`src/rtl/data_memory_pkg.sv`:
```
// Shared types and defaults for the data memory with a coalescing store buffer.
// Store-buffer entries carry the full 30-bit word index; range checking happens before enqueue.
package data_memory_pkg;

   localparam int DEPTH_DEF    = 64;
   localparam int SB_DEPTH_DEF = 4;
   localparam int IDX_W        = 30;

   typedef struct packed {
      logic             valid;
      logic [IDX_W-1:0] index;
      logic [31:0]      data;
   } sb_entry_t;

endpackage

```
`src/rtl/data_memory_if.sv`:
```
// CPU-side bus of the data memory. mem_write is a single-cycle strobe with no backpressure:
// every in-range store is accepted on the edge it is sampled, and loads return combinationally.
interface data_memory_if
   import data_memory_pkg::*;
#(
   parameter int SB_DEPTH = SB_DEPTH_DEF
);
   localparam int CW = $clog2(SB_DEPTH) + 1;

   logic          mem_write;
   logic [31:0]   data_memory_addr;
   logic [31:0]   write_data;
   logic          flush;
   logic [31:0]   read_data;
   logic [CW-1:0] sb_count;
   logic          sb_empty;
   logic          addr_error;

   modport master (
      output mem_write, data_memory_addr, write_data, flush,
      input  read_data, sb_count, sb_empty, addr_error
   );

   modport slave (
      input  mem_write, data_memory_addr, write_data, flush,
      output read_data, sb_count, sb_empty, addr_error
   );

endinterface

```
`src/rtl/data_memory_store_buffer.sv`:
```
// Store buffer: FIFO of pending stores with coalescing, youngest-match forwarding and
// a single drain port toward the array (at most one array write per cycle).
module store_buffer
   import data_memory_pkg::*;
#(
   parameter  int SB_DEPTH = SB_DEPTH_DEF,
   localparam int PW       = $clog2(SB_DEPTH),
   localparam int CW       = PW + 1
) (
   input  logic             clk,
   input  logic             reset,
   input  logic             mem_write,
   input  logic             store_ok,
   input  logic [IDX_W-1:0] wr_index,
   input  logic [31:0]      wr_data,
   input  logic             flush,
   input  logic [IDX_W-1:0] rd_index,
   output logic             fwd_hit,
   output logic [31:0]      fwd_data,
   output logic             drain_en,
   output logic [IDX_W-1:0] drain_index,
   output logic [31:0]      drain_data,
   output logic [CW-1:0]    count
);

   sb_entry_t     sb_q [SB_DEPTH];
   sb_entry_t     sb_d [SB_DEPTH];
   logic [PW-1:0] head_q, head_d;
   logic [PW-1:0] tail_q, tail_d;
   logic [CW-1:0] count_q, count_d;

   logic          match_hit;
   logic [PW-1:0] match_pos;
   logic          full, empty, coalesce, enqueue, head_coalesced;

   // Scan oldest to youngest so the last hit is the youngest entry.
   always_comb begin
      logic [PW-1:0] pos;
      match_hit = 1'b0;
      match_pos = '0;
      fwd_hit   = 1'b0;
      fwd_data  = '0;
      pos       = '0;
      for (int k = 0; k < SB_DEPTH; k++) begin
         pos = head_q + PW'(k);
         if (sb_q[pos].valid && (sb_q[pos].index == wr_index)) begin
            match_hit = 1'b1;
            match_pos = pos;
         end
         if (sb_q[pos].valid && (sb_q[pos].index == rd_index)) begin
            fwd_hit  = 1'b1;
            fwd_data = sb_q[pos].data;
         end
      end
   end

   assign full           = (count_q == CW'(SB_DEPTH));
   assign empty          = (count_q == '0);
   assign coalesce       = store_ok & match_hit;
   assign enqueue        = store_ok & ~match_hit;
   assign head_coalesced = coalesce & (match_pos == head_q);

   always_comb begin
      sb_d        = sb_q;
      head_d      = head_q;
      tail_d      = tail_q;
      drain_en    = ~empty & ((enqueue & full) | ~mem_write | flush);
      drain_index = sb_q[head_q].index;
      // A store coalescing into a draining head goes straight to the array.
      drain_data  = head_coalesced ? wr_data : sb_q[head_q].data;
      if (drain_en) begin
         sb_d[head_q].valid = 1'b0;
         head_d             = head_q + 1'b1;
      end
      if (coalesce && !(drain_en && head_coalesced)) begin
         sb_d[match_pos].data = wr_data;
      end
      if (enqueue) begin
         sb_d[tail_q] = '{valid: 1'b1, index: wr_index, data: wr_data};
         tail_d       = tail_q + 1'b1;
      end
      count_d = count_q + CW'(enqueue) - CW'(drain_en);
   end

   always_ff @(posedge clk or negedge reset) begin
      if (!reset) begin
         for (int i = 0; i < SB_DEPTH; i++) begin
            sb_q[i] <= '0;
         end
         head_q  <= '0;
         tail_q  <= '0;
         count_q <= '0;
      end else begin
         sb_q    <= sb_d;
         head_q  <= head_d;
         tail_q  <= tail_d;
         count_q <= count_d;
      end
   end

   assign count = count_q;

endmodule

```
`src/rtl/data_memory.sv`:
```
// Word-addressed data memory fronted by a store buffer; loads are combinational and see
// buffered stores first. Out-of-range accesses read 0 and raise a sticky addr_error.
module data_memory
   import data_memory_pkg::*;
#(
   parameter int DEPTH    = DEPTH_DEF,
   parameter int SB_DEPTH = SB_DEPTH_DEF
) (
   input  logic          clk,
   input  logic          reset,
   data_memory_if.slave  bus
);

   localparam int AW = $clog2(DEPTH);
   localparam int CW = $clog2(SB_DEPTH) + 1;

   logic [IDX_W-1:0] word_idx;
   logic             in_range;
   logic             store_ok;
   logic             fwd_hit;
   logic [31:0]      fwd_data;
   logic             sb_drain_en;
   logic [IDX_W-1:0] sb_drain_index;
   logic [31:0]      sb_drain_data;
   logic [CW-1:0]    sb_count;
   logic [31:0]      read_data;
   logic             addr_error_q, addr_error_d;
   logic             unused_bits;

   // Array contents are deliberately not reset.
   logic [31:0]      mem_q [DEPTH];

   assign word_idx    = bus.data_memory_addr[31:2];
   assign in_range    = (word_idx < IDX_W'(DEPTH));
   assign store_ok    = bus.mem_write & in_range;
   assign unused_bits = ^{bus.data_memory_addr[1:0], sb_drain_index[IDX_W-1:AW]};

   store_buffer #(.SB_DEPTH(SB_DEPTH)) u_sb (
      .clk         (clk),
      .reset       (reset),
      .mem_write   (bus.mem_write),
      .store_ok    (store_ok),
      .wr_index    (word_idx),
      .wr_data     (bus.write_data),
      .flush       (bus.flush),
      .rd_index    (word_idx),
      .fwd_hit     (fwd_hit),
      .fwd_data    (fwd_data),
      .drain_en    (sb_drain_en),
      .drain_index (sb_drain_index),
      .drain_data  (sb_drain_data),
      .count       (sb_count)
   );

   always_ff @(posedge clk) begin
      if (reset && sb_drain_en) begin
         mem_q[sb_drain_index[AW-1:0]] <= sb_drain_data;
      end
   end

   always_comb begin
      read_data = '0;
      if (in_range) begin
         read_data = fwd_hit ? fwd_data : mem_q[word_idx[AW-1:0]];
      end
   end

   assign addr_error_d = addr_error_q | ~in_range;

   always_ff @(posedge clk or negedge reset) begin
      if (!reset) begin
         addr_error_q <= 1'b0;
      end else begin
         addr_error_q <= addr_error_d;
      end
   end

   assign bus.read_data  = read_data;
   assign bus.sb_count   = sb_count;
   assign bus.sb_empty   = (sb_count == '0);
   assign bus.addr_error = addr_error_q;

endmodule

```
`src/flat_wrapper.sv`:
```
// flat-port wrapper written by rule: the top's interface ports become plain ports
module data_memory_flat import data_memory_pkg::*;
#(
   parameter int DEPTH    = DEPTH_DEF,
   parameter int SB_DEPTH = SB_DEPTH_DEF
)
  (clk, reset, bus_mem_write, bus_data_memory_addr, bus_write_data, bus_flush, bus_read_data, bus_sb_count, bus_sb_empty, bus_addr_error);
  data_memory_if #(.SB_DEPTH(SB_DEPTH)) bus_i ();
  input  logic clk;
  input  logic reset;
  input wire logic [$bits(bus_i.mem_write)-1:0] bus_mem_write;
  input wire logic [$bits(bus_i.data_memory_addr)-1:0] bus_data_memory_addr;
  input wire logic [$bits(bus_i.write_data)-1:0] bus_write_data;
  input wire logic [$bits(bus_i.flush)-1:0] bus_flush;
  output wire logic [$bits(bus_i.read_data)-1:0] bus_read_data;
  output wire logic [$bits(bus_i.sb_count)-1:0] bus_sb_count;
  output wire logic [$bits(bus_i.sb_empty)-1:0] bus_sb_empty;
  output wire logic [$bits(bus_i.addr_error)-1:0] bus_addr_error;
  assign bus_i.mem_write = bus_mem_write;
  assign bus_i.data_memory_addr = bus_data_memory_addr;
  assign bus_i.write_data = bus_write_data;
  assign bus_i.flush = bus_flush;
  assign bus_read_data = bus_i.read_data;
  assign bus_sb_count = bus_i.sb_count;
  assign bus_sb_empty = bus_i.sb_empty;
  assign bus_addr_error = bus_i.addr_error;
  data_memory #(.DEPTH(DEPTH), .SB_DEPTH(SB_DEPTH)) u_core (.clk(clk), .reset(reset), .bus(bus_i));
endmodule
```
`config.mk`:
```
export PLATFORM = asap7
export DESIGN_NAME = data_memory_flat
export DESIGN_NICKNAME = d
export VERILOG_FILES = /design/src/rtl/data_memory_pkg.sv /design/src/rtl/data_memory_if.sv /design/src/rtl/data_memory_store_buffer.sv /design/src/rtl/data_memory.sv /design/src/flat_wrapper.sv
export SDC_FILE = /design/constraint.sdc
export NUM_CORES = 2
export LEC_CHECK = 0
export ABC_AREA = 1
export BUFFER_PORTS_ARGS = -buffer_cell BUFx4_ASAP7_75t_R
export CAP_MARGIN = 20
export CORE_MARGIN = 2.5
export CORE_UTILIZATION = 64
export CORNER = WC
export DETAILED_ROUTE_END_ITERATION = 8
export PLACE_DENSITY = 0.81
export SLEW_MARGIN = 5
export SYNTH_ARGS = -nofsm -noshare
export SYNTH_HDL_FRONTEND = slang
export SYNTH_SLANG_ARGS = --single-unit
```
`constraint.sdc`:
```
# times in ps, capacitances in fF
create_clock -name clk -period 1075 [get_ports clk]
set_clock_uncertainty 15 [all_clocks]
set_input_delay 161.25 -clock clk [delete_from_list [all_inputs] [get_ports clk]]
set_output_delay 161.25 -clock clk [all_outputs]
set_load 3 [all_outputs]
```
`asap7_excerpts/config.mk`:
```
# Some lines of asap7/config.mk
# The design's config.mk overrides what is set with ?=.
export DONT_USE_CELLS          = *x1p*_ASAP7* *xp*_ASAP7*
export DONT_USE_CELLS          += SDF* ICG*
export MIN_ROUTING_LAYER       ?= M2
export MIN_CLK_ROUTING_LAYER   ?= M4
export MAX_ROUTING_LAYER       ?= M7
```
`asap7_excerpts/tech.lef`:
```
# Some lines of asap7/lef/asap7_tech_1x_201209.lef
LAYER M1
  TYPE ROUTING ;
  DIRECTION VERTICAL ;
  PITCH 0.036 ;
  WIDTH 0.018 ;
END M1
LAYER M2
  TYPE ROUTING ;
  DIRECTION HORIZONTAL ;
  WIDTH 0.018 ;
  PITCH 0.045 0.036 ;
END M2
LAYER M3
  TYPE ROUTING ;
  DIRECTION VERTICAL ;
  PITCH 0.036 ;
  WIDTH 0.018 ;
END M3
LAYER M4
  TYPE ROUTING ;
  DIRECTION HORIZONTAL ;
  PITCH 0.048 ;
  WIDTH 0.024 ;
END M4
LAYER M5
  TYPE ROUTING ;
  DIRECTION VERTICAL ;
  PITCH 0.048 ;
  WIDTH 0.024 ;
END M5
LAYER M6
  TYPE ROUTING ;
  DIRECTION HORIZONTAL ;
  PITCH 0.064 ;
  WIDTH 0.032 ;
END M6
LAYER M7
  TYPE ROUTING ;
  DIRECTION VERTICAL ;
  PITCH 0.064 ;
  WIDTH 0.032 ;
  TYPE ROUTING ;
  DIRECTION VERTICAL ;
END M7
# Some lines of asap7/lef/asap7sc7p5t_28_R_1x_220121a.lef
SITE asap7sc7p5t
  CLASS CORE ;
  SIZE 0.054 BY 0.270 ;
END asap7sc7p5t
```
`asap7_excerpts/setRC.tcl`:
```
# Some lines of asap7/setRC.tcl
# Resistance in kohm and capacitance in fF, per um of wire. Final timing uses extracted values instead.
set_layer_rc -layer M2 -resistance 4.62311E-02 -capacitance 1.84542E-01
set_layer_rc -layer M3 -resistance 3.63251E-02 -capacitance 1.53955E-01
set_layer_rc -layer M4 -resistance 2.03083E-02 -capacitance 1.89434E-01
set_layer_rc -layer M5 -resistance 1.93005E-02 -capacitance 1.71593E-01
set_layer_rc -layer M6 -resistance 1.18619E-02 -capacitance 1.76146E-01
set_layer_rc -layer M7 -resistance 1.25311E-02 -capacitance 1.47030E-01
set_wire_rc -signal -resistance 3.23151E-02 -capacitance 1.73323E-01
set_wire_rc -clock -resistance 5.13971E-02 -capacitance 1.44549E-01
```
`asap7_excerpts/cells.lib`:
```
/* Parts of the Liberty data used for synthesis and timing (excerpt, values as in the source). It
   holds, for a selection of cell families, the type with the most instances after synthesis. Some
   cells of the worst setup path after synthesis are included. Some of that path's arcs have their
   delay table, in full. Of an arc's conditions, only those that set its delay on the path are kept.
   All files have the units and conditions of the first. Other cells, attributes and tables are
   omitted. */
/* asap7/lib/NLDM/asap7sc7p5t_AO_RVT_SS_nldm_211120.lib.gz */
library (asap7sc7p5t_AO_RVT_SS_nldm_211120) {
  delay_model : table_lookup;
  capacitive_load_unit (1,ff);
  leakage_power_unit : "1pW";
  time_unit : "1ps";
  voltage_unit : "1V";
  input_threshold_pct_fall : 50;
  input_threshold_pct_rise : 50;
  nom_temperature : 100;
  nom_voltage : 0.63;
  output_threshold_pct_fall : 50;
  output_threshold_pct_rise : 50;
  slew_lower_threshold_pct_fall : 10;
  slew_lower_threshold_pct_rise : 10;
  slew_upper_threshold_pct_fall : 90;
  slew_upper_threshold_pct_rise : 90;
  operating_conditions (PVT_0P63V_100C) {
    process : 1;
    temperature : 100;
    voltage : 0.63;
  }
  cell (AO21x1_ASAP7_75t_R) {
    area : 0.08748;
    leakage_power () {
      value : 1595.57;
    }
    pin (Y) {
      direction : output;
      function : "(A1 * A2) + (B)";
    }
    pin (A1) {
      direction : input;
      capacitance : 0.514506;
      rise_capacitance : 0.514506;
      fall_capacitance : 0.50706;
    }
    pin (A2) {
      direction : input;
      capacitance : 0.528252;
      rise_capacitance : 0.528014;
      fall_capacitance : 0.528252;
    }
    pin (B) {
      direction : input;
      capacitance : 0.529141;
      rise_capacitance : 0.525341;
      fall_capacitance : 0.529141;
    }
  }
}
/* asap7/lib/NLDM/asap7sc7p5t_INVBUF_RVT_SS_nldm_220122.lib.gz */
library (asap7sc7p5t_INVBUF_RVT_SS_nldm_211120) {
  lu_table_template (delay_template_7x7_x1) {
    variable_1 : input_net_transition;
    variable_2 : total_output_net_capacitance;
  }
  cell (BUFx3_ASAP7_75t_R) {
    area : 0.08748;
    pin (Y) {
      direction : output;
      function : "A";
      timing () {
        related_pin : "A";
        timing_sense : positive_unate;
        timing_type : combinational;
        cell_fall (delay_template_7x7_x1) {
          index_1 ("5, 10, 20, 40, 80, 160, 320");
          index_2 ("1.44, 2.88, 5.76, 11.52, 23.04, 46.08, 92.16");
          values ( \
            "24.8193, 28.1881, 33.8516, 43.8214, 62.7618, 100.097, 174.548", \
            "26.432, 29.8185, 35.4588, 45.4512, 64.3912, 101.754, 176.216", \
            "30.0864, 33.4763, 39.1304, 49.1311, 68.0859, 105.434, 179.877", \
            "37.0392, 40.4033, 46.0787, 56.0753, 74.8951, 112.239, 186.67", \
            "47.6339, 51.3206, 57.2445, 67.4644, 86.3942, 123.388, 197.774", \
            "61.529, 65.5229, 72.0153, 82.5057, 101.724, 138.992, 212.794", \
            "79.2514, 83.8899, 91.0093, 102.165, 121.673, 158.937, 233.361" \
          );
        }
      }
    }
    pin (A) {
      direction : input;
      capacitance : 0.587707;
      rise_capacitance : 0.587656;
      fall_capacitance : 0.587707;
    }
  }
  cell (INVx1_ASAP7_75t_R) {
    area : 0.04374;
    leakage_power () {
      value : 707.158;
    }
    pin (Y) {
      direction : output;
      function : "!A";
      timing () {
        related_pin : "A";
        timing_sense : negative_unate;
        timing_type : combinational;
        cell_rise (delay_template_7x7_x1) {
          index_1 ("5, 10, 20, 40, 80, 160, 320");
          index_2 ("0.72, 1.44, 2.88, 5.76, 11.52, 23.04, 46.08");
          values ( \
            "9.93603, 14.6233, 23.8787, 42.3144, 79.1168, 152.711, 299.817", \
            "11.7055, 16.4251, 25.6911, 44.1006, 80.8881, 154.471, 301.598", \
            "15.21, 20.0288, 29.3156, 47.7034, 84.4857, 158.116, 305.027", \
            "20.1677, 26.8262, 36.9058, 55.3468, 92.0173, 165.379, 312.396", \
            "26.7299, 36.0015, 49.924, 70.5385, 107.323, 180.453, 327.172", \
            "35.0102, 47.861, 67.3146, 96.2208, 137.845, 211.234, 357.597", \
            "45.5214, 63.2034, 89.6068, 130.32, 188.379, 272.288, 419.513" \
          );
        }
      }
    }
    pin (A) {
      direction : input;
      capacitance : 0.578766;
      rise_capacitance : 0.578766;
      fall_capacitance : 0.578112;
    }
  }
}
/* asap7/lib/NLDM/asap7sc7p5t_OA_RVT_SS_nldm_211120.lib.gz */
library (asap7sc7p5t_OA_RVT_SS_nldm_211120) {
  lu_table_template (delay_template_7x7_x1) {
    variable_1 : input_net_transition;
    variable_2 : total_output_net_capacitance;
  }
  cell (OAI21x1_ASAP7_75t_R) {
    area : 0.11664;
    leakage_power () {
      value : 1909.21;
    }
    pin (Y) {
      direction : output;
      function : "(!A1 * !A2) + (!B)";
      timing () {
        related_pin : "B";
        timing_sense : negative_unate;
        timing_type : combinational;
        when : "(!A1 * A2)";
        cell_fall (delay_template_7x7_x1) {
          index_1 ("5, 10, 20, 40, 80, 160, 320");
          index_2 ("0.72, 1.44, 2.88, 5.76, 11.52, 23.04, 46.08");
          values ( \
            "11.4153, 14.6976, 21.1678, 33.7366, 58.9104, 109.034, 209.31", \
            "12.956, 16.2643, 22.6897, 35.372, 60.4675, 110.628, 210.918", \
            "16.2831, 19.6217, 26.0018, 38.6751, 63.8983, 114.026, 214.193", \
            "21.2404, 25.5968, 32.918, 45.6785, 70.674, 120.624, 220.797", \
            "27.8851, 33.9448, 43.7124, 59.3138, 84.8061, 134.846, 234.697", \
            "37.1255, 45.199, 58.4517, 79.5789, 112.051, 162.29, 262.003", \
            "50.0386, 60.8046, 78.3693, 106.97, 150.131, 216.462, 319.775" \
          );
        }
      }
    }
    pin (A1) {
      direction : input;
      capacitance : 1.02824;
      rise_capacitance : 1.02824;
      fall_capacitance : 1.01848;
    }
    pin (A2) {
      direction : input;
      capacitance : 0.874367;
      rise_capacitance : 0.874367;
      fall_capacitance : 0.872499;
    }
    pin (B) {
      direction : input;
      capacitance : 1.16756;
      rise_capacitance : 1.16664;
      fall_capacitance : 1.16756;
    }
  }
}
/* asap7/lib/NLDM/asap7sc7p5t_SEQ_RVT_SS_nldm_220123.lib */
library (asap7sc7p5t_SEQ_RVT_SS_nldm_220123) {
  cell (DFFHQNx1_ASAP7_75t_R) {
    area : 0.2916;
    leakage_power () {
      value : 3148.24;
    }
    pin (QN) {
      direction : output;
      function : "IQN";
    }
    pin (CLK) {
      direction : input;
      capacitance : 0.446638;
      rise_capacitance : 0.446567;
      fall_capacitance : 0.446638;
    }
    pin (D) {
      direction : input;
      capacitance : 0.524726;
      rise_capacitance : 0.524726;
      fall_capacitance : 0.518657;
    }
    ff (IQN,IQNN) {
      clocked_on : "CLK";
      next_state : "!D";
    }
  }
}
```
# Word-level counts from Yosys, hierarchy flattened
# Memory sizes are Yosys's and may differ from the RTL's.
# Cells that the tools add are included.
# totals
wordCells,111
input_bits,68
regBits,260
mem_count,1
ramBits,2048
output_inout_bits,37
# op_classes
magnitude_cmp,10
bitwise_logic,19
eq_ne,6
reduce_logical,12
mux,41
n_addsub,6
# memory_table
name,words,word_bits,rd,rd_clocked_by_memory_dff,write_ports,line,rtl
u_core.mem_q,64,32,1,0,1,data_memory.sv:31,logic [31:0] mem_q [DEPTH];
# ops
op,count
252-bit bitwise mux,3
252-bit 2-to-1 mux,3
63-bit 2-to-1 mux,10
63-bit binary-select mux with 2-bit select,4
63-bit demux with 2-bit select,3
32-bit 2-to-1 mux,8
30-bit equality test,4
"30-bit by 7-bit < comparator with 1-bit output, second input constant",1
"3-bit greater-or-equal comparator, second input constant",6
2-bit NOT with 3-bit output,6
1-bit logical AND,10
"3-bit by 1-bit < comparator with 1-bit output, second input constant",3
2-bit 2-to-1 mux,4
1-bit AND,6
1-bit 2-to-1 mux,6
"2-bit by 1-bit adder with 2-bit output, second input constant",2
"2-bit adder, second input constant",2
1-bit NOT,4
3-bit by 1-bit adder with 3-bit output,1
"3-bit equality test, second input constant",1
3-bit zero test,1
1-bit bitwise OR,3
3-bit by 1-bit subtractor with 3-bit output,1
2-bit equality test,1
1-bit zero test,1

# Longest topological paths before layout
# depth
word_depth,22
mapped_depth,23
depth_no_buf,19

# Cells and area by module
# From an unflattened synthesis, not the netlist that was laid out.
# unflattened
cells_unflattened,16606
area_unflattened_um2,2000.609
# modules_own_cells
module,area_per_inst_um2,cells_each,instances,seq_area_each_um2
data_memory,1479.972,11791,1,597.576
store_buffer,520.637,4815,1,98.182

# Worst setup path after synthesis
# No wires, ideal clock.
# synth_path
path_kind,input to output
start,input bus_data_memory_addr[6]
end,output bus_read_data[0]
slack_ps,187.6
required_ps,898.8
stages,14
path_buffers,4
arrival_time_ps,711.2
cell_sequence,BUFx2 -> INVx1 -> OAI21x1 -> NAND2x1 -> NOR2x1 -> NAND3x1 -> NOR2x1 -> BUFx3 -> NOR2x1 -> AO21x1 -> BUFx2 -> BUFx2 -> NAND2x1 -> AOI21x1
# synth_via
elab_chain_cells,8
elab_cells_between_ends,20
classes_between,1 x order compare; 4 x eq/ne; 10 x mux; 4 x reduce/logical; 1 x memory
# synth_lines
item,line,rtl
from (decl),flat_wrapper.sv:12,input wire logic [$bits(bus_i.data_memory_addr)-1:0] bus_data_memory_addr;
30-bit equality test,data_memory_store_buffer.sv:50,if (sb_q[pos].valid && (sb_q[pos].index == rd_index)) begin
1-bit logical AND,data_memory_store_buffer.sv:50,
32-bit 2-to-1 mux / 1-bit 2-to-1 mux (equally long branches) (4 in a row),data_memory_store_buffer.sv:50,
32-bit 2-to-1 mux,data_memory.sv:64,read_data = fwd_hit ? fwd_data : mem_q[word_idx[AW-1:0]];
32-bit 2-to-1 mux (*),data_memory.sv:63,if (in_range) begin
to (decl),flat_wrapper.sv:15,output wire logic [$bits(bus_i.read_data)-1:0] bus_read_data;
# Mark *: on every way between the ends. The rest lies on a longest branch, timed or not.

# Worst setup path after layout
# layout_path
start,register u_core.u_sb.head_q[0]
end,output bus_read_data[25]
# layout_via
elab_chain_cells,12
elab_cells_between_ends,37
classes_between,3 x add/sub; 4 x eq/ne; 22 x mux; 4 x bitwise; 4 x reduce/logical
# layout_lines
item,line,rtl
from (decl),data_memory_store_buffer.sv:28,"logic [PW-1:0] head_q, head_d;"
from (signal assigned),data_memory_store_buffer.sv:90,head_q <= '0;
from (signal assigned),data_memory_store_buffer.sv:95,head_q <= head_d;
2-bit by 1-bit adder with 2-bit output / 2-bit NOT with 3-bit output (equally long branches),"data_memory_store_buffer.sv:45, data_memory_store_buffer.sv:50, data_memory_store_buffer.sv:52",
2-bit NOT with 3-bit output (implied by the code) / 63-bit binary-select mux with 2-bit select (equally long branches),"data_memory_store_buffer.sv:50, data_memory_store_buffer.sv:52",
63-bit binary-select mux with 2-bit select / 63-bit 2-to-1 mux (equally long branches),"data_memory_store_buffer.sv:50, data_memory_store_buffer.sv:52",
63-bit 2-to-1 mux (implied by the code),data_memory_store_buffer.sv:52,fwd_data = sb_q[pos].data;
63-bit 2-to-1 mux (implied by the code) / 30-bit equality test (equally long branches),"data_memory_store_buffer.sv:52, data_memory_store_buffer.sv:50",
30-bit equality test / 1-bit logical AND (equally long branches),data_memory_store_buffer.sv:50,
"1-bit logical AND, or another cell as far along",data_memory_store_buffer.sv:50,
32-bit 2-to-1 mux / 1-bit 2-to-1 mux (equally long branches) (3 in a row),data_memory_store_buffer.sv:50,
32-bit 2-to-1 mux (*),data_memory.sv:64,
32-bit 2-to-1 mux (*),data_memory.sv:63,
# Mark *: on every way between the ends. The rest lies on a longest branch, timed or not. The select of a mux whose other input is x is not followed.

# Cells and area after synthesis, for the excerpt's cell types
# synth_cells_by_type
cell_type,count,area_um2
OAI21x1,4298,501.319
INVx1,2273,99.421
DFFHQNx1,2048,597.197
AO21x1,1528,133.669
BUFx3,347,30.356
other types (35),4411,470.088
total,14905,1832.050

# Cell delays on the worst setup path before layout
# No wires, ideal clock.
# synth_launch
path_kind,input to output
input_arrival_ps,161.2
# synth_arcs
cell_type,pins,edge_in_out,input_transition_ps,output_load_fF,arc_delay_ps,out_arrival_ps
BUFx2,A -> Y,fall -> fall,0.0,6.86,41.3,202.6
INVx1,A -> Y,fall -> rise,40.8,6.33,59.3,261.9
OAI21x1,B -> Y,rise -> fall,95.0,0.92,31.5,293.3
NAND2x1,B -> Y,fall -> rise,34.2,1.83,30.0,323.3
NOR2x1,A -> Y,rise -> fall,38.5,1.13,25.8,349.1
NAND3x1,B -> Y,fall -> rise,25.0,3.29,41.7,390.9
NOR2x1,B -> Y,rise -> fall,66.4,1.61,33.2,424.0
BUFx3,A -> Y,fall -> fall,33.0,6.57,45.0,469.1
NOR2x1,B -> Y,fall -> rise,29.2,2.38,30.2,499.2
AO21x1,A2 -> Y,rise -> rise,44.5,0.51,34.1,533.3
BUFx2,A -> Y,rise -> rise,15.4,7.90,50.1,583.5
BUFx2,A -> Y,rise -> rise,61.3,9.24,68.5,652.0
NAND2x1,B -> Y,rise -> fall,71.2,1.03,24.3,676.2
AOI21x1,A1 -> Y,fall -> rise,27.8,3.00,34.9,711.2
# synth_path_end
arrival_time_ps,711.2
required_ps,898.7
slack_ps,187.6

==> results by stage <==
Setup path:
- Along the worst path, the maximum fanout reaches 15.
- The startpoint-to-endpoint class of the critical path is reg -> out.
- In this run the register-to-register setup slack is 5 ps.
- The kind of end point of the critical path is a primary output.
- Data arrives at the worst endpoint at 911 ps.
- For the worst setup path, the data required time is 899 ps.
- The startpoint type of the worst setup path is a flop.

Drt:
- After detailed routing, the number of remaining DRC violations is 0.
- The first-iteration detailed-routing DRC count is 2698.
- Using the TritonRoute via totals, the vias-per-cell ratio works out to 8.83.
- After detailed routing, the total wire length is 49.6 mm.
- The count of antenna-violating nets left after detailed routing is 0.
- The routed layout has 137000 vias.
- After detailed routing, the average wire length per cell comes to 3.20 um.
- Before antenna repair, the detailed router went through 6 iterations.

Timing:
- Setup violations remaining at the end of the flow were counted as 18.
- The number of slew-limit violations in the final report is 0.
- The clock period minus worst slack is 1087 ps.
- The number of failing hold endpoints at the final stage is 0.
- The minimum hold slack is 22.2 ps.
- Across all setup checks in the final design, the least slack found is -12.3 ps.
- The achievable clock frequency is 0.920 GHz.
- The measured slew at the worst slew-check pin is 300 ps.
- Setup repair after global routing could not meet its margin everywhere.
- The relative max-transition margin is 6.13%.
- In the finished design, the share of the clock period the worst path needs comes to 101%.

Clock network:
- At the later pin of the worst-skew pair, clock insertion delay measures 182 ps.
- Clock tree synthesis selected as its root buffer the cell BUFx16f.
- The maximum buffer depth of the clock tree is 4.
- The count of H-tree levels built during CTS is 3.
- Clock tree synthesis found a total of 2212 sinks.
- The clock-pin slew reported for the worst setup and hold paths after clock tree synthesis is 23 ps.
- Buffers inserted during clock tree synthesis total 124.
- TritonCTS built the clock tree.

Power and ir drop:
- The share of total power dissipated in the clock network is 29.7%.
- Per report_power, the sequential group accounts for 34.0% of the total.
- In this run the power spent charging and discharging nets is 2.26 mW.
- VDD sags by at most 3.46 mV.
- Combinational logic burns 36.3% of the power.
- The switching share of power is 37.0%.
- Internal power comes to 3.81 mW.
- In this run the power density over the cells is 3180 nW/um2.
- For this design the static power due to leakage is 25600 nW.

Global routing:
- Entering global routing, the biggest net connects 76 pins.
- The number of global-route vias before repair is 120000.
- Global routing used 16.8% of the available tracks.
- For this run the aggregate overflow at the end of global routing stands at 0.
- The first-pass GRT wire length is 71.9 mm.

Yosys:
- The average instance in the mapped netlist occupies 0.123 um2.
- By area, the combinational part of the netlist is dominated by compound AO/OA/AOI/OAI gates.
- The most used flip-flop cell after synthesis is DFFHQNx1.
- The Yosys warning count is 1.
- In this run the cell area of the synthesized design comes to 1830 um2.
- The synthesized-area fraction occupied by xor and xnor cells is 0.0621%.
- The simple-gate share of the synthesized area is 8.37%.
- Synthesis inferred 2212 register bits.
- The netlist uses 40 different library cells.
- Of the synthesized area, sequential elements account for 36.0%.
- The proportion of register bits with asynchronous set or reset after synthesis is 7.41%.
- Summing the areas of all fa, ha and maj instances in the mapped netlist gives 0% of the synthesized area.
- The fraction of the mapped netlist area in compound gates is 42.7%.
- The gate count of the mapped netlist is 14900.

Layout:
- Cells with a size suffix above 1 make up 17.6% of the layout.
- After filler insertion, the fill cell instance count of the layout stands at 13500.
- The area growth from synthesis to layout is 4.64%.
- Once layout is done, the placed cells without fillers occupy 1920 um2.
- The repair_antennas step left the layout with diodes totalling 0.
- The final net count is 14900.

Placement:
- The area of placed instances is 1830 um2.
- At the end of routability-driven placement, the weighted congestion stood at 0.614.
- The number of I/O port buffers is 102.
- Detailed placement ended at an HPWL of 32.7 mm.
- Prior to clock tree synthesis, the placed netlist has a worst setup slack of 16.7 ps.

Floorplanning:
- The die area is 3420 um2.
- Measured along the x axis, the die boundary spans 58.5 um.
- Pin placement for this block handled 105 I/O pins.
- The initialized floorplan defines 197 standard-cell rows.
- The effective utilization at floorplan is 64.4%.
- In this run the standard cell core region covers 2840 um2.
- The die height is 58.5 um.

Worst hold path:
- The path class of the lowest-slack min-delay path is in -> reg.

Run status:
- The flow ran to the end, but the final reports show violations.
- The checks that failed: setup timing.

Run:
- Max-cap violations in this run came to 0.
metrics by stage:
stage	std cells	setup TNS [ps]	util [%]	total power [mW]
final	15500	-110	67.4	6.09
after global routing	15500	-854	67.4	6.20
after CTS	15500	-367	67.3	6.04
after detailed placement	15200	0	64.4	4.26
after global placement	15200	0	64.4	4.23
after floorplan	15100	0	-	3.88
cell families (layout without fill, tap and decap cells):
kind of cell	after synthesis	count (layout)
flops	2212	2212
simple gates	1725	1726
buf+inv	3797	3625
xor+xnor	7	7
other cells	1	164
compound gates	7163	7163
power by group through the flow:
stage | logic, mW | clock network, mW | registers, mW
2_1_floorplan | 1.75 | 0 | 2.13
3_3_place_gp | 2.09 | 0 | 2.14
3_5_place_dp | 2.12 | 0 | 2.14
4_1_cts | 2.17 | 1.80 | 2.08
5_1_grt | 2.27 | 1.85 | 2.08
6_report | 2.21 | 1.81 | 2.07
cells in the final DEF, fill, tap and decap left out, drive strengths merged, types with 12 or more instances in the layout:
cell type,count
OAI21,4298
INV,2305
DFFHQN,2048
AO21,1528
BUF,1316
OA21,925
NAND2,814
NOR2,586
DFFASRHQN,164
TIEHI,164
AOI21,132
AND2,120
AO221,94
OA211,78
OR2,70
AND3,59
AO32,58
OR3,56
AOI221,20
NAND3,15
AOI211,13
AO22,12
per-layer routing:
metal,GRT usage (%),wire length [um],vias up
M3,34.1,23700,12800
M5,3.63,1770,41
M6,0.0232,43,2
M1,-,-,48400
M2,37.5,14300,74600
M7,0.0161,5,-
M4,6.69,9800,976
repair_timing:
item	CTS	global route
gates cloned	14	1
endpoints found under the setup margin	115	1701
setup buffers	39	19
pin swaps	44	27
endpoints found under the hold margin	117	0
hold buffers	28	0
gates resized for setup	171	48
cell type report:
cell class | count | area, um2 | share of cell area, %
Clock buffer | 193 | 67.0 | 3.49
Tie cell | 164 | 7.17 | 0.374
Multi-Input combinational cell | 8896 | 939 | 49.0
Inverter | 2276 | 100 | 5.22
Sequential cell | 2212 | 659 | 34.4
Clock inverter | 33 | 3.70 | 0.193
Tap cell | 593 | 17.3 | 0.902
Timing Repair Buffer | 1123 | 124 | 6.45
critical path, stage by stage (launching register included):
cell and delay [ps]:
DFFASRHQNx1 93, BUFx6f 43, BUFx6f 30, XNOR2x1 57, BUFx3 56, NOR2x1 22, OAI21x1 19, NAND2x1 37
NOR3x1 41, NAND2x2 31, BUFx3 33, NAND2x2 16, NOR2x2 54, BUFx3 51, BUFx12f 33, AO21x1 39
AOI21x1 17, BUFx4 46
worst paths after layout:
path,startpoint,to,cells past startpoint
worst max register to register,u_core.u_sb.head_q[0]$_DFFE_PN0P_,u_core.mem_q[33][25]$_DFFE_PP_,22
worst min-delay path,bus_write_data[16],u_core.u_sb.sb_q[142]$_DFFE_PN0N_,3
worst max-delay path,u_core.u_sb.head_q[0]$_DFFE_PN0P_,bus_read_data[25],17
max in group asynchronous,reset,u_core.u_sb.sb_q[161]$_DFFE_PN0P_,3
worst min register to register,u_core.bus.addr_error$_DFF_PN0_,u_core.bus.addr_error$_DFF_PN0_,1
min in group asynchronous,reset,u_core.u_sb.sb_q[13]$_DFFE_PN0N_,3
registers in the layout, summed over array words and instances, names as in the netlist:
| name | count |
|---|---|
| u_core.mem_q | 2048 |
| u_core.u_sb.head_q | 2 |
| u_core.u_sb.sb_q | 156 |
| u_core.u_sb.count | 3 |
| u_core.bus.addr_error | 1 |
| u_core.u_sb.tail_q | 2 |
cells in the mapped netlist, types with 3 or more instances:
cell,instances,area [um2]
AND2x2,120,10.5
AND3x1,59,5.16
AO21x1,1528,134
AO221x1,94,13.7
AO22x1,12,1.57
AO32x1,58,6.77
AOI211x1,13,2.27
AOI21x1,132,15.4
AOI221x1,20,4.08
AOI22x1,3,0.437
BUFx2,856,62.4
BUFx3,347,30.4
BUFx4,25,2.55
BUFx4f,94,11.0
BUFx6f,195,28.4
DFFASRHQNx1,164,62.2
DFFHQNx1,2048,597
INVx1,2273,99.4
INVx2,3,0.175
NAND2x1,799,69.9
NAND2x2,14,2.04
NAND3x1,14,2.25
NOR2x1,585,51.2
NOR3x1,4,0.642
OA211x2,78,9.10
OA21x2,925,94.4
OAI21x1,4298,501
OR2x2,70,6.12
OR3x1,56,4.90
XOR2x2,6,0.962
No activity file was read; power rests on OpenSTA's default activity.
